## src/rtl/unload_store.sv

```systemverilog
// Unload/store controller: serves unit requests while draining from N to 0, then refills back to N.
// Build option UNLOAD_STORE_FAST_REFILL_EN doubles the refill step (STEP=2).
module unload_store #(
  parameter int N     = 400000,
  parameter int CBITS = 19
) (
  input  logic             clk,
  input  logic             rst,
  input  logic             req,
  output logic             grant,
  output logic [CBITS-1:0] level,
  output logic             mode,
  output logic             sig
);

`ifdef UNLOAD_STORE_FAST_REFILL_EN
  localparam int STEP = 2;
`else
  localparam int STEP = 1;
`endif

  localparam logic MODE_REFILL = 1'b0;
  localparam logic MODE_DRAIN  = 1'b1;

  localparam logic [CBITS-1:0] LVL_FULL = CBITS'(N);

  // Sum is formed one bit wider so the last step cannot wrap before clamping to N.
  function automatic logic [CBITS-1:0] refill_sat(input logic [CBITS-1:0] lv);
    logic [CBITS:0] sum;
    sum = {1'b0, lv} + (CBITS+1)'(STEP);
    if (sum >= (CBITS+1)'(N))
      refill_sat = LVL_FULL;
    else
      refill_sat = sum[CBITS-1:0];
  endfunction

  // Output register stage: every port is driven directly from a flop.
  always_ff @(posedge clk) begin
    if (rst) begin
      level <= LVL_FULL;
      mode  <= MODE_DRAIN;
      sig   <= 1'b0;
      grant <= 1'b0;
    end else if (mode == MODE_DRAIN) begin
      if (level == '0) begin
        mode  <= MODE_REFILL;
        sig   <= 1'b1;
        grant <= 1'b0;
      end else if (req) begin
        level <= level - 1'b1;
        grant <= 1'b1;
      end else begin
        grant <= 1'b0;
      end
    end else begin
      grant <= 1'b0;
      if (level >= LVL_FULL) begin
        mode  <= MODE_DRAIN;
        sig   <= 1'b0;
        level <= LVL_FULL;
      end else begin
        level <= refill_sat(level);
      end
    end
  end

endmodule

```

## config.mk

```make
export PLATFORM = asap7
export DESIGN_NAME = unload_store
export DESIGN_NICKNAME = d
export VERILOG_FILES = /design/src/rtl/unload_store.sv
export SDC_FILE = /design/constraint.sdc
export NUM_CORES = 1
export LEC_CHECK = 0
export ABC_AREA = 0
export ABC_CLOCK_PERIOD_IN_PS = 440
export BUFFER_PORTS_ARGS = -buffer_cell BUFx3_ASAP7_75t_R
export CORE_MARGIN = 1.5
export CORE_UTILIZATION = 50
export CORNER = TC
export DETAILED_ROUTE_END_ITERATION = 6
export PLACE_DENSITY = 0.69
export SKIP_CTS_REPAIR_TIMING = 1
export SLEW_MARGIN = 20
export SYNTH_ARGS = -nofsm -noshare
export SYNTH_HDL_FRONTEND = slang
export SYNTH_SLANG_ARGS = --single-unit
```

## constraint.sdc

```tcl
# times in ps, capacitances in fF
create_clock -name clk -period 440 [get_ports clk]
set_input_delay 44 -clock clk [delete_from_list [all_inputs] [get_ports clk]]
set_output_delay 44 -clock clk [all_outputs]
set_load 2 [all_outputs]
```

==> results.py, run 1 <==
metrics = {
    "cts": {
        "worstSkewPairLatency_ps": 50,
        "numCtsBuffers": 3,
        "clock-sinks": 22,
        "cts_tree": "built",
        "clkTransAtPathRegs_ps": 41,
        "h-tree-depth": 1,
        "ctsLongestPathBuffers": 2,
        "cts_root_buffer": "BUFx2",
    },
    "sta": {
        "post-route-period-util_pct": 89.8,
        "rsz0062_at_grt": "false",
        "finalClockSkew_ps": 4.68,
        "slew_headroom_pct": 42.7,
        "worst_pin_slew_ps": 183,
        "finalSetupViolCount": 0,
        "fin_tns_setup_ps": 0,
        "fmax_mhz": 2530,
        "hold_ws_ps": 14.7,
        "slew_viol_final": 0,
        "setup_slack_ps": 44.7,
        "hold_violations": 0,
        "min_period_ps": 395,
    },
    "yosys": {
        "synthTopCellsByArea": "DFFHQNx1, AND3x1, AO21x1",
        "netlist_area_um2": 28.8,
        "synth.distinct_cells": 36,
        "postSynthNetCount": 247,
        "synth-main-ff-cell": "DFFHQNx1",
        "synth_seq_cells": 22,
        "async_flop_share_pct": 0,
        "yosysSeqAreaShare_pct": 22.3,
        "syn_inst": 244,
        "avgSynthCellArea_um2": 0.118,
        "yosys_warnings": 1,
        "synth_top_area_share_pct": 22.3,
        "yosys.area.top_type": "DFFHQNx1",
    },
    "floorplan": {
        "core_area_um2": 55.1,
        "row_count": 27,
        "die_area_um2": 112,
        "initial_core_util_pct": 52.2,
        "die_h_um": 10.6,
        "io_pins": 25,
        "die_w_um": 10.6,
    },
    "worst_setup_path": {
        "worstPathArrival_ps": 434,
        "slowest_delay_ps": 89,
        "r2r_cells": 6,
        "reg2reg_from": "level[7]",
        "start_kind": "flip-flop",
        "rrSetupSlack_ps": 45,
        "crit_path_max_fanout": 20,
        "path_cells": "AND4x1, AND3x1, AND3x1, AOI21x1, OA211x2, AOI211x1",
        "worstSetupEndpointType": "flip-flop",
        "required_ps": 479,
        "crit_path_top_delay_cell": "DFFHQNx1",
        "critPathLaunch": "level[7]",
        "critical_path_class": "flip-flop to flip-flop",
        "worstSetupEndpoint": "level[6]",
        "path_common_cell": "AND3x1",
        "r2r-end": "level[6]",
    },
    "routing": {
        "detailedRoute.firstIterationViolations": 96,
        "wire_per_inst_um": 2.08,
        "first_pass_iters": 4,
        "drt-total-wl_um": 650,
        "via_count": 2328,
        "avgViaCountPerCell": 7.46,
        "ant_nets": 0,
        "drc_errors": 0,
    },
    "pwr": {
        "power.share.clock_pct": 18.7,
        "intPower_uw": 93.8,
        "p_seq_share_pct": 48.7,
        "ir_drop_v": 0.00115,
        "power.net_switching_uw": 46.7,
        "leakage_uw": 0.0298,
        "power_density_nw_per_um2": 4480,
        "p_total_uw": 141,
        "pwr-share-comb_pct": 32.6,
        "swShare_pct": 33.2,
    },
    "cells_and_area": {
        "final_core_util_pct": 56.9,
        "antenna_cells": 0,
        "fillers": 327,
        "syn2layout_area_growth_pct": 9.02,
        "drive_gt1_share_pct": 32.9,
        "nets": 263,
    },
    "global_route": {
        "grt_pass1_vias": 2105,
        "grt_pass1_wl_um": 1040,
        "grt_overflow": 0,
        "grt_max_degree": 23,
        "grt.total_usage_pct": 7.12,
    },
    "placement": {
        "place_hpwl_um": 472,
        "port_buffers": 24,
        "gp_congestion": 0.518,
        "dp_slack_ps": 58.2,
    },
    "job": {
        "maxCapViolCount": 0,
    },
    "hold_path": {
        "min_path_type": "primary input to flip-flop",
    },
    "status": {
        "outcome": "finished, final reports clean",
    },
}
==> state kept, by name (all words and copies together) (netlist names) <==
signal,count
mode,1
sig,1
grant,1
level,19
==> power groups by stage <==
stage               sequential [uW]  combinational (uW)  clock [uW]
finish                         68.5                45.8        26.3
global route                   68.9                47.8        28.9
CTS                            68.4                45.8        26.1
detailed placement             71.1                45.6           0
global placement               71.1                45.7           0
floorplan                      68.5                40.4           0
==> cell families (layout without fill, tap and decap cells) <==
group                  Yosys count  in the layout  synth area share (%)
AO/OA/AOI/OAI                   78             78                  33.5
AND/OR/NAND/NOR                 86             86                  28.2
flip-flops                      22             22                  22.3
XOR/XNOR                         8              8                  4.46
buffers and inverters           50             64                  11.5
==> stage by stage <==
step	cell area, um2	instances
after floorplan	28.8	244
after global placement	31.2	309
after detailed placement	31.2	309
after CTS	31.4	312
after global routing	31.4	312
final	31.4	312
==> layout by cell type (no fill, tap or decap), drive strengths merged, types with 8 or more instances in the layout <==
cell type	count
INV	28
BUF	36
OAI21	13
NAND2	10
AO221	8
DFFHQN	22
AO21	20
XNOR2	8
OR3	19
AND3	20
==> cell usage after synthesis, types with 3 or more instances <==
cell type and n:
OA211x2 7, AO32x1 3, BUFx3 3, NOR2x1 5, AND3x1 20, INVx1 28, OAI21x1 13, OA21x2 7
XNOR2x2 8, OR3x1 18, DFFHQNx1 22, AOI21x1 7, NAND2x1 10, AO221x1 6, AND4x1 4, AND2x2 6
BUFx2 13, OR4x1 5, AND5x1 3, OR2x2 6, OA31x2 5, BUFx6f 6, AO21x1 20
==> critical path: cells and delay by family (launching register included) <==
kind	cells	cell delay (ps)
AOI/OAI and AO/OA	3	158
and+or+nand+nor	3	127
DFF	1	89
==> metal layers <==
layer / wire, um / up-vias / global-route usage, % / share of wire [%]
M1: - / 910 / - / -
M7: 0 / - / 0 / 0
M4: 58 / 21 / 1.44 / 8.9
M2: 276 / 1255 / 18.1 / 42
M6: 0 / 0 / 0 / 0
M5: 13 / 0 / 1.53 / 2.0
M3: 301 / 142 / 13.3 / 46
==> how the worst min path moves through the flow <==
stage          depth (start not counted)  startpoint  slack [ps]       end
2_1_floorplan                          2         req          61     grant
3_3_place_gp                           3         sig          69       sig
3_5_place_dp                           3         sig          69       sig
4_1_cts                                2         rst          14       sig
5_1_grt                                2         rst          13       sig
6_report                               2         rst          15  level[6]
==> layout make-up <==
cell class	count	area, um2	area share (%)
multi-input cells	172	19.1	60.7
well taps	54	1.57	5.02
flip-flops and latches	22	6.42	20.4
clock buffers	3	0.219	0.697
inverters	28	1.22	3.90
repair buffers	33	2.89	9.20
No activity file was read; power rests on OpenSTA's default activity.
==> run 2, diff against run 1 <==
- CORE_MARGIN: 1.5 -> 1
==> run 2 against run 1 <==
  * Clock power shrank 3%
  * Sequential share of layout area is essentially flat
  * Global-route usage grew 1.5 points
  * Flip-flop and latch count is the same
  * Clock-buffer cell count is the same
  * Via count grew 4.1%
==> results.py, run 2 (synthesis gave the netlist of run 1 again) <==
metrics = {
    "job": {
        "maxCapViolCount": 0,
    },
    "pwr": {
        "intPower_uw": 93.8,
        "power.net_switching_uw": 45.7,
        "power_density_nw_per_um2": 4440,
        "pwr-share-comb_pct": 33.2,
        "swShare_pct": 32.8,
        "p_seq_share_pct": 48.6,
        "ir_drop_v": 0.00127,
        "leakage_uw": 0.0298,
        "power.share.clock_pct": 18.2,
    },
    "sta": {
        "slew_viol_final": 0,
        "worst_pin_slew_ps": 110,
        "rsz0062_at_grt": "false",
        "slew_headroom_pct": 65.7,
        "finalSetupViolCount": 0,
        "fmax_mhz": 2440,
        "min_period_ps": 411,
        "finalClockSkew_ps": 4.68,
        "hold_violations": 0,
        "post-route-period-util_pct": 93.3,
        "fin_tns_setup_ps": 0,
    },
    "cells_and_area": {
        "fillers": 338,
        "layout_common_cells": "BUFx3, INVx1, DFFHQNx1",
        "final_common_cell": "BUFx3",
        "final_cell_area_um2": 31.4,
        "nets": 263,
        "drive_gt1_share_pct": 32.9,
        "antenna_cells": 0,
        "largest_reg_flops": 19,
        "syn2layout_area_growth_pct": 9.22,
        "top_register": "level",
    },
    "routing": {
        "detailedRoute.firstIterationViolations": 70,
        "via_count": 2423,
        "avgViaCountPerCell": 7.77,
        "ant_nets": 0,
        "drt-total-wl_um": 641,
        "drc_errors": 0,
        "first_pass_iters": 2,
        "wire_per_inst_um": 2.05,
    },
    "floorplan": {
        "row_count": 27,
        "core_area_um2": 55.1,
        "die_area_um2": 91.9,
        "die_w_um": 9.59,
        "initial_core_util_pct": 52.2,
        "io_pins": 25,
        "die_h_um": 9.59,
    },
    "cts": {
        "h-tree-depth": 1,
        "numCtsBuffers": 3,
        "clkTransAtPathRegs_ps": 39,
        "ctsLongestPathBuffers": 2,
        "cts_root_buffer": "BUFx2",
        "worstSkewPairLatency_ps": 49,
        "cts_tree": "built",
        "clock-sinks": 22,
    },
    "global_route": {
        "grt.total_usage_pct": 8.59,
        "m4_usage_pct": 2.69,
        "grt.m2_usage_pct": 20.4,
        "grtUsagem3_pct": 16.7,
        "grt_max_degree": 21,
        "grt_pass1_wl_um": 996,
        "top_usage_layer": "M2",
        "grt_overflow": 0,
        "grt_pass1_vias": 2113,
    },
    "hold_path": {
        "min_path_type": "primary input to flip-flop",
        "hold_start": "rst",
    },
    "status": {
        "outcome": "finished, final reports clean",
    },
    "placement": {
        "gp_congestion": 0.531,
        "port_buffers": 24,
        "dpl_cell_area_um2": 31.2,
        "place_hpwl_um": 462,
    },
    "worst_setup_path": {
        "crit_path_max_fanout": 12,
        "reg2reg_from": "level[4]",
        "critPathLaunch": "level[4]",
        "worstSetupEndpointType": "flip-flop",
        "worstPathArrival_ps": 449,
        "critical_path_class": "flip-flop to flip-flop",
        "required_ps": 479,
        "start_kind": "flip-flop",
    },
}
run 2: path summary, 6_finish.rpt:
kind	end	slack (ps)	cells after the start
setup / recovery	level[10]	29	8
hold / removal	sig	16	2
setup reg to reg	level[10]	29	8
hold reg to reg	sig	68	3
run 2: power groups by stage:
stage                     Sequential [uW]  Combinational [uW]  Clock (uW)
after floorplan                      68.5                40.4           0
after global placement               70.4                46.0           0
after detailed placement             70.4                46.1           0
after CTS                            67.7                46.2        25.8
after global routing                 68.1                48.2        27.1
final                                67.9                46.3        25.4
run 2: critical path, stage by stage (launching register included):
cell and delay, ps:
DFFHQNx1 76, AND5x1 61, AND3x1 57, AND3x1 50
AOI21x1 48, BUFx6f 39, NAND2x1 16, AO32x1 26
OA21x2 21
run 2: cell type report:
cell class / instances / area (um2) / share of cell area (%)
flip-flops and latches: 22 / 6.42 / 20.4
repair buffers: 33 / 2.95 / 9.37
clock buffers: 3 / 0.219 / 0.696
well taps: 54 / 1.57 / 5.01
multi-input cells: 172 / 19.1 / 60.6
inverters: 28 / 1.22 / 3.90
run 2: metrics by stage:
stage | cells | power (uW) | hold slack, ps | setup slack [ps] | utilization (%)
3_3_place_gp | 309 | 116 | 68.7 | 38.0 | 56.6
4_1_cts | 312 | 140 | 14.6 | 35.5 | 57.0
6_report | 312 | 140 | 16.4 | 29.5 | 57.0
3_5_place_dp | 309 | 117 | 69.7 | 36.4 | 56.6
2_1_floorplan | 244 | 109 | 61.1 | 70.7 | -
5_1_grt | 312 | 143 | 15.1 | 19.9 | 57.0
run 2: per-layer routing:
metal	part of all wire (%)	routed length [um]	vias to the layer above
M1	-	-	910
M2	38	242	1321
M3	47	301	177
M4	13	83	15
M5	2.0	13	0
M6	0	0	0
M7	0	0	-
==> run 3, diff against run 2 <==
- PLACE_DENSITY: 0.69 -> 0.7
==> run 3 against run 2 <==
  * Fmax rose by 4.2%
  * Die area did not move
  * Wire length fell by 0.78%
  * Register-to-register slack improved by 17 ps
  * Global-route usage rose by 0.095 points
  * Critical path depth fell by 1
  * Flip-flop and latch count did not move
  * Sequential share of layout area did not move
  * Hold slack improved by 1.1 ps
  * Non-clock buffer count did not move
==> results.py, run 3 (synthesis gave the netlist of run 1 again) <==
metrics = {
    "floorplan": {
        "core_area_um2": 55.1,
        "row_count": 27,
        "io_pins": 25,
        "initial_core_util_pct": 52.2,
        "die_area_um2": 91.9,
        "die_w_um": 9.59,
        "die_h_um": 9.59,
    },
    "cells_and_area": {
        "largest_reg_flops": 19,
        "multi_input_area_um2": 19.1,
        "final_common_cell": "BUFx3",
        "top_register": "level",
        "seqCellArea_um2": 6.42,
        "layout_common_cells": "BUFx3, INVx1, DFFHQNx1",
        "syn2layout_area_growth_pct": 9.22,
        "antenna_cells": 0,
        "nets": 263,
        "final_cell_area_um2": 31.4,
        "fillers": 320,
        "drive_gt1_share_pct": 32.9,
    },
    "worst_setup_path": {
        "worstSetupEndpointType": "flip-flop",
        "path_common_cell": "OR3x1",
        "crit_path_max_fanout": 12,
        "rrSetupSlack_ps": 46,
        "path_cells": "OR4x1, OR3x1, OR3x1, AOI221x1, AO31x2, AO221x2, OA211x2",
        "start_kind": "flip-flop",
        "r2r_cells": 7,
        "slowest_delay_ps": 78,
        "cp_num_buf_inv": 0,
        "critical_path_class": "flip-flop to flip-flop",
        "required_ps": 478,
        "path_delay_family": "simple AND/OR/NAND/NOR gates",
        "worstPathArrival_ps": 431,
        "crit_path_top_delay_cell": "DFFHQNx1",
        "reg2reg_from": "level[3]",
        "r2r-end": "level[15]",
    },
    "routing": {
        "detailedRoute.firstIterationViolations": 33,
        "drt-total-wl_um": 636,
        "wire_per_inst_um": 2.04,
        "first_pass_iters": 4,
        "avgViaCountPerCell": 7.49,
        "ant_nets": 0,
        "via_count": 2336,
        "drc_errors": 0,
    },
    "hold_path": {
        "min_path_type": "primary input to flip-flop",
        "hold_start": "rst",
        "whs_path_depth": 2,
        "hold_end": "sig",
    },
    "placement": {
        "gp_congestion": 0.531,
        "place_hpwl_um": 468,
        "port_buffers": 24,
        "dpl_cell_area_um2": 31.2,
    },
    "cts": {
        "worstSkewPairLatency_ps": 49,
        "h-tree-depth": 1,
        "clkTransAtPathRegs_ps": 40,
        "numCtsBuffers": 3,
        "cts_tree": "built",
        "cts_root_buffer": "BUFx2",
        "ctsLongestPathBuffers": 2,
        "clock-sinks": 22,
    },
    "sta": {
        "worst_pin_slew_ps": 117,
        "min_period_ps": 394,
        "finalSetupViolCount": 0,
        "finalClockSkew_ps": 4.27,
        "slew_viol_final": 0,
        "slew_headroom_pct": 63.5,
        "rsz0062_at_grt": "false",
        "hold_ws_ps": 17.5,
        "fin_tns_setup_ps": 0,
        "fmax_mhz": 2540,
        "hold_violations": 0,
        "post-route-period-util_pct": 89.5,
    },
    "global_route": {
        "grt_pass1_vias": 2087,
        "grt_overflow": 0,
        "grt_pass1_wl_um": 1000,
        "grt_max_degree": 16,
        "grt.total_usage_pct": 8.68,
    },
    "pwr": {
        "power.net_switching_uw": 46.2,
        "leakage_uw": 0.0299,
        "ir_drop_v": 0.00107,
        "power.share.clock_pct": 18.4,
        "power_density_nw_per_um2": 4460,
        "swShare_pct": 33.0,
        "pwr-share-comb_pct": 32.7,
        "p_seq_share_pct": 48.9,
        "intPower_uw": 93.9,
    },
    "job": {
        "maxCapViolCount": 0,
    },
    "status": {
        "outcome": "finished, final reports clean",
    },
}
==> run 3: per-stage QoR <==
stage / setup slack (ps) / instances / util [%] / total power (uW)
finish: 46.1 / 312 / 57.0 / 140
global route: 38.2 / 312 / 57.0 / 144
CTS: 49.2 / 312 / 57.0 / 140
detailed placement: 53.4 / 309 / 56.6 / 117
global placement: 56.8 / 309 / 56.6 / 117
floorplan: 70.7 / 244 / - / 109
==> run 3: final cells by class <==
cell class                 count  share of cell area [%]
inverter                      28                    3.90
multi-input combinational    172                    60.6
timing repair buffer          33                    9.37
sequential                    22                    20.4
tap                           54                    5.01
clock buffer                   3                   0.696
==> run 3: how the worst max path moves through the flow <==
stage                        start   endpoint  slack, ps  depth (start not counted)
final                     level[3]  level[15]         46                          7
after global placement    level[3]  level[15]         57                          7
after detailed placement  level[3]  level[15]         53                          7
after global routing      level[3]  level[15]         38                          7
after CTS                 level[3]  level[15]         49                          7
after floorplan           level[1]   level[1]         71                         11
==> run 3: power by group through the flow <==
stage          combinational, uW  clock [uW]  sequential [uW]
2_1_floorplan               40.4           0             68.5
3_3_place_gp                45.5           0             71.0
3_5_place_dp                45.5           0             71.1
4_1_cts                     45.8        26.2             68.4
5_1_grt                     47.9        27.6             68.8
6_report                    45.8        25.8             68.5
==> run 3: worst reg2reg max path, stage delays in order (launching register included) <==
cell and delay, ps:
DFFHQNx1 78, OR4x1 66, OR3x1 57, OR3x1 40, AOI221x1 29, AO31x2 46, AO221x2 42, OA211x2 26
==> run 3: metal layers <==
metal  share of wire, %  wire, um  track usage (%)
M4                  8.8        56             1.60
M7                    0         0                0
M5                  1.7        11             1.91
M6                    0         0                0
M2                   41       261             21.1
M3                   48       306             17.4
